--- src/rtl/audio_frame_sequencer_if.sv ---
// rtl/audio_frame_sequencer_if.sv - register-file / sequencer / generator signal bundle
//
// Ports (signals):
//   NR52            master control, bit 7 = power
//   trigger         per-channel NRx4 bit-7 write pulse
//   length_enable   per-channel NRx4 bit-6 level
//   length_load     per-channel NRx1 write pulse
//   length_ch1/2/4  6-bit length load values
//   length_ch3      8-bit length load value
//   length_tick     256 Hz one-cycle enable
//   sweep_tick      128 Hz one-cycle enable
//   envelope_tick   64 Hz one-cycle enable
//   step            current sequencer step
//   channel_active  per-channel on flags
// master: register-file / generator side; slave: the sequencer.

interface audio_frame_sequencer_if;
    logic [7:0] NR52;
    logic [3:0] trigger;
    logic [3:0] length_enable;
    logic [3:0] length_load;
    logic [5:0] length_ch1;
    logic [5:0] length_ch2;
    logic [7:0] length_ch3;
    logic [5:0] length_ch4;
    logic       length_tick;
    logic       sweep_tick;
    logic       envelope_tick;
    logic [2:0] step;
    logic [3:0] channel_active;

    modport master (
        output NR52, trigger, length_enable, length_load,
               length_ch1, length_ch2, length_ch3, length_ch4,
        input  length_tick, sweep_tick, envelope_tick, step, channel_active
    );

    modport slave (
        input  NR52, trigger, length_enable, length_load,
               length_ch1, length_ch2, length_ch3, length_ch4,
        output length_tick, sweep_tick, envelope_tick, step, channel_active
    );
endinterface

--- src/rtl/audio_frame_sequencer.sv ---
// rtl/audio_frame_sequencer.sv - frame sequencer ticks and channel length counters
//
// Ports:
//   system_clock  sole clock
//   reset_n       asynchronous active-low reset
//   bus           audio_frame_sequencer_if.slave (register inputs, tick/step/active outputs)

module audio_frame_sequencer #(
    parameter int CLK_HZ  = 100_000_000,
    parameter int TICK_HZ = 512
) (
    input  logic                     system_clock,
    input  logic                     reset_n,
    audio_frame_sequencer_if.slave   bus
);

    localparam int DIV = CLK_HZ / TICK_HZ;
    localparam int PW  = (DIV > 2) ? $clog2(DIV) : 1;
    localparam logic [PW-1:0] PRESC_LAST = PW'(DIV - 1);

    logic          power;
    logic [PW-1:0] presc;
    logic          wrap;
    logic [2:0]    step_q;
    logic          length_tick_q;
    logic          sweep_tick_q;
    logic          envelope_tick_q;

    logic [6:0]    rem1, rem2, rem4;
    logic [8:0]    rem3;
    logic [6:0]    rem1_n, rem2_n, rem4_n;
    logic [8:0]    rem3_n;
    logic [3:0]    active, active_n;
    logic [3:0]    dec;

    wire unused_nr52 = ^bus.NR52[6:0];

    assign power = bus.NR52[7];
    assign wrap  = (presc == PRESC_LAST);

    // Load value first, then trigger's zero-check on the (possibly loaded) value;
    // the decrement only happens when neither trigger nor load is present.
    function automatic logic [6:0] rem7_next(input logic [6:0] rem, input logic [5:0] value,
                                             input logic trig, input logic load, input logic dc);
        logic [6:0] r;
        r = load ? (7'd64 - {1'b0, value}) : rem;
        if (trig) begin
            if (r == 7'd0) r = 7'd64;
        end else if (!load && dc && rem != 7'd0) begin
            r = rem - 7'd1;
        end
        return r;
    endfunction

    // 256 - value in 9 bits: value 0 loads the full 256.
    function automatic logic [8:0] rem9_next(input logic [8:0] rem, input logic [7:0] value,
                                             input logic trig, input logic load, input logic dc);
        logic [8:0] r;
        r = load ? (9'd256 - {1'b0, value}) : rem;
        if (trig) begin
            if (r == 9'd0) r = 9'd256;
        end else if (!load && dc && rem != 9'd0) begin
            r = rem - 9'd1;
        end
        return r;
    endfunction

    function automatic logic active_next(input logic act, input logic trig, input logic load,
                                         input logic dc, input logic rem_one);
        logic a;
        a = act;
        if (trig)
            a = 1'b1;
        else if (!load && dc && rem_one)
            a = 1'b0;
        return a;
    endfunction

    // Prescaler, step counter and tick decode; decode uses the pre-increment step.
    always_ff @(posedge system_clock or negedge reset_n) begin
        if (!reset_n) begin
            presc           <= '0;
            step_q          <= 3'd0;
            length_tick_q   <= 1'b0;
            sweep_tick_q    <= 1'b0;
            envelope_tick_q <= 1'b0;
        end else if (!power) begin
            presc           <= '0;
            step_q          <= 3'd0;
            length_tick_q   <= 1'b0;
            sweep_tick_q    <= 1'b0;
            envelope_tick_q <= 1'b0;
        end else begin
            presc           <= wrap ? '0 : presc + 1'b1;
            length_tick_q   <= wrap && !step_q[0];
            sweep_tick_q    <= wrap && (step_q[1:0] == 2'b10);
            envelope_tick_q <= wrap && (step_q == 3'd7);
            if (wrap)
                step_q <= step_q + 3'd1;
        end
    end

    // Decrement acts on the edge that closes the registered length_tick cycle.
    always_comb begin
        dec      = {4{length_tick_q}} & bus.length_enable;
        rem1_n   = rem7_next(rem1, bus.length_ch1, bus.trigger[0], bus.length_load[0], dec[0]);
        rem2_n   = rem7_next(rem2, bus.length_ch2, bus.trigger[1], bus.length_load[1], dec[1]);
        rem3_n   = rem9_next(rem3, bus.length_ch3, bus.trigger[2], bus.length_load[2], dec[2]);
        rem4_n   = rem7_next(rem4, bus.length_ch4, bus.trigger[3], bus.length_load[3], dec[3]);
        active_n = active;
        active_n[0] = active_next(active[0], bus.trigger[0], bus.length_load[0], dec[0], rem1 == 7'd1);
        active_n[1] = active_next(active[1], bus.trigger[1], bus.length_load[1], dec[1], rem2 == 7'd1);
        active_n[2] = active_next(active[2], bus.trigger[2], bus.length_load[2], dec[2], rem3 == 9'd1);
        active_n[3] = active_next(active[3], bus.trigger[3], bus.length_load[3], dec[3], rem4 == 7'd1);
    end

    always_ff @(posedge system_clock or negedge reset_n) begin
        if (!reset_n) begin
            rem1   <= 7'd0;
            rem2   <= 7'd0;
            rem3   <= 9'd0;
            rem4   <= 7'd0;
            active <= 4'd0;
        end else if (!power) begin
            rem1   <= 7'd0;
            rem2   <= 7'd0;
            rem3   <= 9'd0;
            rem4   <= 7'd0;
            active <= 4'd0;
        end else begin
            rem1   <= rem1_n;
            rem2   <= rem2_n;
            rem3   <= rem3_n;
            rem4   <= rem4_n;
            active <= active_n;
        end
    end

    assign bus.length_tick    = length_tick_q;
    assign bus.sweep_tick     = sweep_tick_q;
    assign bus.envelope_tick  = envelope_tick_q;
    assign bus.step           = step_q;
    assign bus.channel_active = active;

endmodule
--- src/flat_wrapper.sv ---
// flat-port wrapper written by rule: the top's interface ports become plain ports
module audio_frame_sequencer_flat 
#(
    parameter int CLK_HZ  = 100_000_000,
    parameter int TICK_HZ = 512
)
  (system_clock, reset_n, bus_NR52, bus_trigger, bus_length_enable, bus_length_load, bus_length_ch1, bus_length_ch2, bus_length_ch3, bus_length_ch4, bus_length_tick, bus_sweep_tick, bus_envelope_tick, bus_step, bus_channel_active);
  audio_frame_sequencer_if bus_i ();
  input  logic system_clock;
  input  logic reset_n;
  input wire logic [$bits(bus_i.NR52)-1:0] bus_NR52;
  input wire logic [$bits(bus_i.trigger)-1:0] bus_trigger;
  input wire logic [$bits(bus_i.length_enable)-1:0] bus_length_enable;
  input wire logic [$bits(bus_i.length_load)-1:0] bus_length_load;
  input wire logic [$bits(bus_i.length_ch1)-1:0] bus_length_ch1;
  input wire logic [$bits(bus_i.length_ch2)-1:0] bus_length_ch2;
  input wire logic [$bits(bus_i.length_ch3)-1:0] bus_length_ch3;
  input wire logic [$bits(bus_i.length_ch4)-1:0] bus_length_ch4;
  output wire logic [$bits(bus_i.length_tick)-1:0] bus_length_tick;
  output wire logic [$bits(bus_i.sweep_tick)-1:0] bus_sweep_tick;
  output wire logic [$bits(bus_i.envelope_tick)-1:0] bus_envelope_tick;
  output wire logic [$bits(bus_i.step)-1:0] bus_step;
  output wire logic [$bits(bus_i.channel_active)-1:0] bus_channel_active;
  assign bus_i.NR52 = bus_NR52;
  assign bus_i.trigger = bus_trigger;
  assign bus_i.length_enable = bus_length_enable;
  assign bus_i.length_load = bus_length_load;
  assign bus_i.length_ch1 = bus_length_ch1;
  assign bus_i.length_ch2 = bus_length_ch2;
  assign bus_i.length_ch3 = bus_length_ch3;
  assign bus_i.length_ch4 = bus_length_ch4;
  assign bus_length_tick = bus_i.length_tick;
  assign bus_sweep_tick = bus_i.sweep_tick;
  assign bus_envelope_tick = bus_i.envelope_tick;
  assign bus_step = bus_i.step;
  assign bus_channel_active = bus_i.channel_active;
  audio_frame_sequencer #(.CLK_HZ(CLK_HZ), .TICK_HZ(TICK_HZ)) u_core (.system_clock(system_clock), .reset_n(reset_n), .bus(bus_i));
endmodule
--- config.mk ---
export PLATFORM = ihp-sg13g2
export DESIGN_NAME = audio_frame_sequencer_flat
export DESIGN_NICKNAME = d
export VERILOG_FILES = /design/src/rtl/audio_frame_sequencer_if.sv /design/src/rtl/audio_frame_sequencer.sv /design/src/flat_wrapper.sv
export SDC_FILE = /design/constraint.sdc
export NUM_CORES = 1
export LEC_CHECK = 0
export BUFFER_PORTS_ARGS = -buffer_cell sg13g2_buf_1
export CORE_UTILIZATION = 30
export CTS_CLUSTER_DIAMETER = 150
export DETAILED_ROUTE_END_ITERATION = 10
export GPL_TIMING_DRIVEN = 0
export SLEW_MARGIN = 20
export SYNTH_ARGS = -nofsm -noshare
export SYNTH_HDL_FRONTEND = slang
export SYNTH_SLANG_ARGS = --single-unit
--- constraint.sdc ---
create_clock -name system_clock -period 1.74 [get_ports system_clock]
set_clock_uncertainty 0.2 [all_clocks]
set_input_delay 0.174 -clock system_clock [delete_from_list [all_inputs] [get_ports system_clock]]
set_output_delay 0.174 -clock system_clock [all_outputs]
set_load 0.1 [all_outputs]
==> results of run 1 <==
[repair_timing]
action	CTS	global route
endpoints found under the hold margin	25	0
setup buffers	0	2
hold buffers	26	0
setup endpoints to repair	0	4
gates resized for setup	0	2
[worst max path at each step]
stage	start	endpoint	slack [ps]	depth (start not counted)
6_report	bus_length_ch2[0]	u_core.rem2[6]$_DFF_PN0_	80	8
3_3_place_gp	reset_n	u_core.rem4[6]$_DFF_PN0_	-330	1
4_1_cts	u_core.bus.length_tick$_DFF_PN0_	u_core.rem4[5]$_DFF_PN0_	20	7
2_1_floorplan	u_core.bus.length_tick$_DFF_PN0_	u_core.rem3[7]$_DFF_PN0_	100	7
5_1_grt	u_core.bus.length_tick$_DFF_PN0_	u_core.rem4[5]$_DFF_PN0_	-6	7
3_5_place_dp	u_core.bus.length_tick$_DFF_PN0_	u_core.rem2[3]$_DFF_PN0_	90	7
[cell families (layout without fill, tap and decap cells)]
| kind of cell | after synthesis | count (layout) | share of synthesized area [%] |
|---|---|---|---|
| AND/OR/NAND/NOR | 193 | 193 | 29.0 |
| AO/OA/AOI/OAI | 77 | 77 | 11.8 |
| flip-flops | 58 | 58 | 45.0 |
| buffers and inverters | 36 | 154 | 4.22 |
| XOR/XNOR | 35 | 35 | 8.04 |
| multiplexers | 7 | 7 | 2.01 |
[final cells by class]
cell class / instances / share of cell area, %
Buffer: 20 / 2.24
Clock buffer: 17 / 9.33
Clock inverter: 6 / 0.407
Inverter: 16 / 1.08
Multi-Input combinational cell: 312 / 40.0
Sequential cell: 58 / 35.4
Timing Repair Buffer: 95 / 11.5
[per-stage QoR]
stage	cell area, µm²	worst slack (ps)	TNS, ps
2_1_floorplan	6320	98.2	0
3_3_place_gp	6660	-331	-18450
3_5_place_dp	6810	93.0	0
4_1_cts	8010	18.8	0
5_1_grt	8030	-6.10	-6.10
6_report	8030	84.5	0
[state kept, by name, summed over array words and instances (netlist names)]
register                   flops
u_core.presc                  18
u_core.rem4                    7
u_core.bus.sweep_tick          1
u_core.bus.channel_active      4
u_core.bus.length_tick         1
u_core.rem1                    7
u_core.rem3                    9
u_core.bus.envelope_tick       1
u_core.rem2                    7
u_core.bus.step                3
[cell usage after synthesis (5+ instances only)]
master / count
sg13g2_inv_1: 16
sg13g2_o21ai_1: 23
sg13g2_buf_1: 12
sg13g2_nor2_1: 42
sg13g2_buf_2: 6
sg13g2_or3_1: 6
sg13g2_dfrbpq_1: 58
sg13g2_or2_1: 8
sg13g2_a22oi_1: 7
sg13g2_mux2_1: 7
sg13g2_or4_1: 9
sg13g2_nand4_1: 7
sg13g2_nor3_1: 23
sg13g2_a21oi_1: 40
sg13g2_a221oi_1: 5
sg13g2_nor4_1: 13
sg13g2_nor2b_1: 11
sg13g2_nand2_1: 18
sg13g2_xnor2_1: 20
sg13g2_nand2b_1: 19
sg13g2_and2_1: 7
sg13g2_nand3_1: 14
sg13g2_xor2_1: 15
sg13g2_nand3b_1: 9
[per-layer routing]
layer / GRT usage [%] / wire [µm] / up-vias
Metal5: 0 / 0 / -
Metal4: 0 / 422 / 0
Metal3: 8.04 / 5100 / 74
Metal2: 14.1 / 6820 / 1461
Metal1: - / - / 1708
[power groups by stage]
| stage | clock network [mW] | registers (mW) | logic (mW) |
|---|---|---|---|
| floorplan | 0 | 1.93 | 0.154 |
| global placement | 0 | 1.92 | 0.258 |
| detailed placement | 0 | 1.91 | 0.275 |
| CTS | 1.91 | 1.90 | 0.313 |
| global route | 1.98 | 1.91 | 0.346 |
| finish | 1.89 | 1.90 | 0.312 |
[worst max-delay path, cell delays in order]
cell and delay, ps:
sg13g2_dlygate4sd3_1 360, sg13g2_buf_1 120, sg13g2_nor4_1 240, sg13g2_nand2b_1 130, sg13g2_o21ai_1 100, sg13g2_dlygate4sd3_1 390, sg13g2_nand2_1 50, sg13g2_nor2_1 60
==> summary.md, run 1 <==
Measured against its own limit, the worst slew margin works out to 82.3%. The register-to-register path setup slack is 130 ps. The analysis attributes to net switching a power of 0.710 mW. The destination of the worst hold path was u_core.rem4[3]$_DFF_PN0_. In this run the number of H-tree levels came out at 4. TritonCTS built the clock tree. The sequential cell fraction of total power came out at 46.3%. The total clock buffers created by CTS came out at 17. For the number of antenna violations at the first check in global routing, the log shows 0. For the worst setup path, the data required time is 1710 ps. The synthesized netlist occupies a cell area of 6320 µm².

The number of remaining DRC errors is 0. The checks that failed: max-fanout violations. The clock passes through at most 2 buffers. In this run, placement finished with an instance count of 473.

Routability-driven placement finished with a final weighted congestion of 0.497. The total nets after synthesis was 454. In this run the horizontal extent of the chip is 180 µm. After global routing the overflow that remains totals 0.

Start point of the worst min-delay path: bus_length_ch4[3]. The number of routed nets with antenna violations is 0, and the latest clock arrival within the worst-skew pair is 290 ps. Cells with a size suffix above 1 make up 6.30% of the layout. The net count of the finished layout is 568. The tools report the area of the multi-input gates as 3220 µm².

The share of synthesized area occupied by flip-flops and latches was 45.0%; the worst supply voltage drop on vdd was 0.00737 V. The tools report the top-level port count as 58. The detailed router placed 3243 vias in this run. The total track usage came out at 5.36%. For the number of max-slew violations in the final report, the log shows 0. The first routing iteration left 251 violations. The logs give 12.3 mm for the final routed wirelength across all metal layers and 38.7% for the post-layout utilization of the core. Counting instances, the worst hold path has a depth of 4. In the layout the commonest cells are sg13g2_buf_1, sg13g2_dfrbpq_1, sg13g2_nor2_1, sg13g2_a21oi_1, sg13g2_dlygate4sd3_1.

Summing all flip-flop and latch instances after layout gives 2840 µm². Port buffering added 47 buffers. Count of endpoints failing hold in the final timing report: 0. Power per unit of standard cell area: 510 nW/µm². The measured slew at the worst slew-check pin came out at 444 ps.

The tool flagged a number of max-cap violations equal to 0. The count of cell types in the netlist was 33. For the max-fanout violation count, the log shows 1. The internal power of the cells totals 3.39 mW. The run gives 524 as the number of cells in the finished layout apart from fillers.

The total of warnings raised by yosys was 1; the part of the cycle the worst path needs was 95.1%. The via count of the first global-routing pass is 3247. The tree is rooted in a sg13g2_buf_8. In this run switching power makes up 17.3% of total power. The antenna diode count was 0; the row count was 38.

The floorplan step set the die height to 180 µm. The top cell type by area accounts for 45.0% of the synthesized area. STA classifies the critical path startpoint as an input port.

The layout has 1284 filler cells. Data on the critical path arrives at its endpoint at 1620 ps. The flow ran to the end, but the final reports show violations. The mean area per synthesized cell came out at 15.6 µm².

After clock tree synthesis, the clock-pin slew on the worst setup and hold paths is 30 ps. The tightest hold path in the finished design has a slack of 15.8 ps. The tools report the terminus of the critical flop-to-flop path as u_core.rem4[5]$_DFF_PN0_. The tapcell count was 0; the initial standard-cell utilization of the core was 30.5%.

The tools report the floorplan core area as 20800 µm². The number of instances in the synthesized netlist came out at 406. The die covers 32500 µm². Largest driver fanout on the critical path: 5. The library cell used most frequently in the layout, excluding fill and tap cells, is sg13g2_buf_1. Derived from the worst setup path, the maximum achievable clock frequency is 0.604 GHz. Total power for the finished layout comes to 4.10 mW. In this run the worst hold path is classified as in2reg.

The pre-antenna-repair detailed-routing pass consisted of 4 iterations. Final-report setup violation count: 0. Of the total power, combinational logic draws 7.6%. The tools report the largest net degree at the start of global routing as 17. The smallest clock period supported by the final layout is computed as 1660 ps. The tree built by TritonCTS fans out to 58 sinks.

After synthesis, the cell types taking the most area are sg13g2_dfrbpq_1, sg13g2_a21oi_1, sg13g2_nor2_1. The startpoint of the worst-slack reg-to-reg timing path is u_core.bus.length_tick$_DFF_PN0_. The first global-routing pass estimated 20.4 mm of wire.

The path depth of the worst reg2reg path came out at 7. The analysis attributes to cell leakage a power of 847 nW. Dividing the detail-routed wire length by the instance count gives 23.6 µm.

The clock network fraction of total power is 46.0%. After detailed routing, the number of vias per cell comes to 6.19. The HPWL after detailed placement is 9.47 mm. The synthesis-to-layout area growth works out to 27.1%.

Library cell occupying the most area in the post-synthesis netlist: sg13g2_dfrbpq_1. The path type of the worst setup path is in2reg. After synthesis the netlist holds a flip-flop and latch count of 58.

The sort of element at the end of the critical path was a flop. For this run, the leading register cell type out of synthesis is sg13g2_dfrbpq_1.
Note: power is estimated with default switching activity, not from simulation.
==> inputs of run 2 (changes only) <==
--- a/config.mk
+++ b/config.mk
@@ -7,8 +7,12 @@
 export LEC_CHECK = 0
 export BUFFER_PORTS_ARGS = -buffer_cell sg13g2_buf_1
+export CELL_PAD_IN_SITES_DETAIL_PLACEMENT = 0
+export CELL_PAD_IN_SITES_GLOBAL_PLACEMENT = 1
 export CORE_UTILIZATION = 30
+export CTS_BUF_LIST = sg13g2_buf_4
 export CTS_CLUSTER_DIAMETER = 150
 export DETAILED_ROUTE_END_ITERATION = 10
 export GPL_TIMING_DRIVEN = 0
+export PLACE_DENSITY_LB_ADDON = 0.1
 export SLEW_MARGIN = 20
 export SYNTH_ARGS = -nofsm -noshare
--- a/constraint.sdc
+++ b/constraint.sdc
@@ -3,3 +3,3 @@
 set_input_delay 0.174 -clock system_clock [delete_from_list [all_inputs] [get_ports system_clock]]
 set_output_delay 0.174 -clock system_clock [all_outputs]
-set_load 0.1 [all_outputs]
+set_load 0.01 [all_outputs]
==> summary.md, run 2 (same netlist as run 1, synthesis figures left out) <==
The run finished, with violations left. Violations in the final reports: max-fanout violations (unchanged). The total clock buffers created by CTS is 17 (unchanged), and the power per unit of standard cell area is 388 nW/µm² (was 510 nW/µm²). The CTS H-tree depth was 4 (unchanged). The post-placement cell area is 6810 µm² (unchanged). The count of clock tree sinks is 58 (unchanged), and the final-layout worst hold slack is 11.4 ps (was 15.8 ps). The synthesis-to-layout area growth is 18.5% (was 27.1%), and the worst-case headroom to the max-slew limit is 84.1% (was 82.3%). Number of input and output port buffers inserted: 47 (unchanged).

The routed wire length on Metal4 is 57 µm (was 422 µm), and the maximum number of buffers from clock root to sink is 2 (unchanged). The tools report the total track usage as 5.72% (was 5.36%). Final-report setup violation count: 0 (unchanged). The run gives 855 nW (was 847 nW) as the leakage power.

The number of routed nets with antenna violations is 0 (unchanged). The switching component of the power came out at 0.541 mW (was 0.710 mW). Count of endpoints failing hold in the final timing report: 0 (unchanged).

The total non-filler cell area in the finished layout was 7490 µm² (was 8030 µm²); the part of the total power dissipated in combinational logic was 10.0% (was 7.6%). TritonCTS built the clock tree. The routed via count was 3140 (was 3243); the tapcell count was 0 (unchanged). The placed wire-length estimate is 10.2 mm (was 9.47 mm), and the die extent in x is 180 µm (unchanged).

Register ranked first by flip-flop count: u_core.presc (unchanged). The initial standard-cell utilization of the core came out at 30.5% (unchanged). The fraction of layout instances using a drive strength above 1 was 6.35% (was 6.30%).

The final period demand of the worst path works out to 1640 ps (was 1660 ps). The post-layout utilization of the core was 36.1% (was 38.7%); the total overflow reported by the global router was 0 (unchanged). The sort of element at the end of the critical path was a flop (unchanged).

The logs give 58 (unchanged) for the top-level port count and 109 (was 251) for the initial detailed-routing violation count. The most frequent standard cell in the layout excluding fill and tap cells is sg13g2_buf_1 (unchanged). The tools report the number of max-slew violations in the final report as 0 (unchanged).

For the via count of the first global-routing pass, the log shows 3379 (was 3247). The critical path data arrival time was 1600 ps (was 1620 ps). The antenna diode count was 0 (unchanged). Setup repair after global routing left no endpoint under its margin.

The logs give 1700 ps (was 1710 ps) for the required arrival time at the worst endpoint and 4 (unchanged) for the number of search-and-repair iterations in the first detailed-routing pass. The tools report the highest achievable clock rate as 0.610 GHz (was 0.604 GHz). Sequential cell fraction of total power: 65.2% (was 46.3%). Largest registers: u_core.presc (18), u_core.rem3 (9) (unchanged). The routed length per instance works out to 25.4 µm (was 23.6 µm). The run gives 564 (was 568) as the post-layout net count.

The cell chosen for the clock root is sg13g2_buf_4 (was sg13g2_buf_8). Part of the cycle the worst path needs: 94.2% (was 95.1%). For the final routed wirelength across all metal layers, the log shows 13.2 mm (was 12.3 mm). The logs give 17 (unchanged) for the largest net degree at the start of global routing and 21.3 mm (was 20.4 mm) for the wire length of the first global-routing pass.

Sort of element at the start of the critical path: an input port (unchanged). The row count was 38 (unchanged). The mean number of vias per cell is 6.04 (was 6.19), and the floorplan core area is 20800 µm² (unchanged). The run gives 0 (unchanged) as the number of antenna violations at the first check in global routing.

The path type of the worst setup path is in2reg (unchanged). Switching share of power: 18.6% (was 17.3%). The tools report the number of remaining DRC errors as 0 (unchanged). The measured slew at the worst slew-check pin is 398 ps (was 444 ps). The final-layout fill cell count came out at 1365 (was 1284). The largest driver fanout on the critical path works out to 3 (was 5). The vertical extent of the die works out to 180 µm (unchanged). The logs give 6.25 mm (was 5.10 mm) for the sum of Metal3 wire segment lengths after detailed routing and 0.481 (was 0.497) for the routability-driven placement congestion ratio. The number of flip-flops under the largest register name is 18 (unchanged). The area of the multi-input gates was 3220 µm² (about the same); the latest clock arrival within the worst-skew pair was 290 ps (about the same). Top library cells by usage in the layout, fill and taps aside: sg13g2_buf_1, sg13g2_dfrbpq_1, sg13g2_nor2_1, sg13g2_a21oi_1, sg13g2_dlygate4sd3_1 (unchanged).

The max-capacitance violation count was 0 (unchanged); the worst supply voltage drop on vdd was 0.00665 V (was 0.00737 V). Max-fanout violation count: 1 (unchanged). Cell-internal power: 2.36 mW (was 3.39 mW). For the clock network fraction of total power, the log shows 24.8% (was 46.0%).

The clock-pin slew of the registers on the worst-case setup and hold paths is 40 ps (was 30 ps), and the overall die area is 32500 µm² (unchanged). The footprint of the flip-flops and latches was 2840 µm² (unchanged). For the wire length on Metal2, the log shows 6.92 mm (was 6.82 mm). Worst hold-check path type: in2reg (unchanged).
-- run 2: changes by cell type in the layout (fill, tap and decap cells not counted), sizes merged --
cell,change
dlygate4sd3,-2
buf,-2
-- run 2: stage by stage --
| step | cells | setup TNS, ps | setup slack, ps | total power, mW |
|---|---|---|---|---|
| after floorplan | 406 | 0 | 421 | 2.06 |
| after global placement | 453 | -25850 | -470 | 2.17 |
| after detailed placement | 473 | 0 | 99.0 | 2.17 |
| after CTS | 520 | 0 | 80.1 | 2.92 |
| after global routing | 520 | 0 | 8.67 | 3.02 |
| final | 520 | 0 | 102 | 2.90 |
-- run 2: timing repair --
action | CTS | global route
endpoints found under the hold margin | 24 | 0
hold buffers | 24 | 0
gates resized for setup | 0 | 2
endpoints found under the setup margin | 0 | 4
setup buffers | 0 | 0
-- run 2: cell type report --
class / count / share of cell area [%]
Multi-Input combinational cell: 312 / 43.0
Sequential cell: 58 / 37.9
Timing Repair Buffer: 91 / 11.7
Clock buffer: 17 / 3.29
Buffer: 20 / 2.40
Inverter: 16 / 1.16
Clock inverter: 6 / 0.436
-- run 2: power groups by stage --
stage | Clock, mW | Sequential (mW) | Combinational, mW
6_report | 0.720 | 1.89 | 0.291
5_1_grt | 0.795 | 1.90 | 0.329
4_1_cts | 0.737 | 1.89 | 0.295
3_5_place_dp | 0 | 1.91 | 0.260
3_3_place_gp | 0 | 1.92 | 0.250
2_1_floorplan | 0 | 1.91 | 0.154
-- run 2: worst paths after layout --
path	end	depth (start not counted)	startpoint	slack, ps
max	u_core.rem3[7]$_DFF_PN0_	8	bus_length_ch3[3]	100
min	u_core.rem2[4]$_DFF_PN0_	4	bus_length_ch2[4]	10
max reg2reg	u_core.presc[6]$_DFF_PN0_	7	u_core.presc[6]$_DFF_PN0_	160
min reg2reg	u_core.bus.channel_active[1]$_DFFE_PN0P_	2	u_core.bus.channel_active[1]$_DFFE_PN0P_	110
max in group asynchronous	u_core.presc[1]$_DFF_PN0_	4	reset_n	660
min in group asynchronous	u_core.rem3[8]$_DFF_PN0_	2	reset_n	100
-- run 2: layer usage --
layer   track usage (%)  share of wire [%]
Metal3             9.74                 47
Metal4                0               0.43
Metal5                0                  0
Metal2             13.5                 52
-- run 2: critical path, stage by stage --
cell                  delay (ps)
sg13g2_dlygate4sd3_1         360
sg13g2_buf_1                  80
sg13g2_or4_1                 190
sg13g2_or3_1                 160
sg13g2_nor2_1                 90
sg13g2_xor2_1                110
sg13g2_dlygate4sd3_1         370
sg13g2_a21oi_1                60
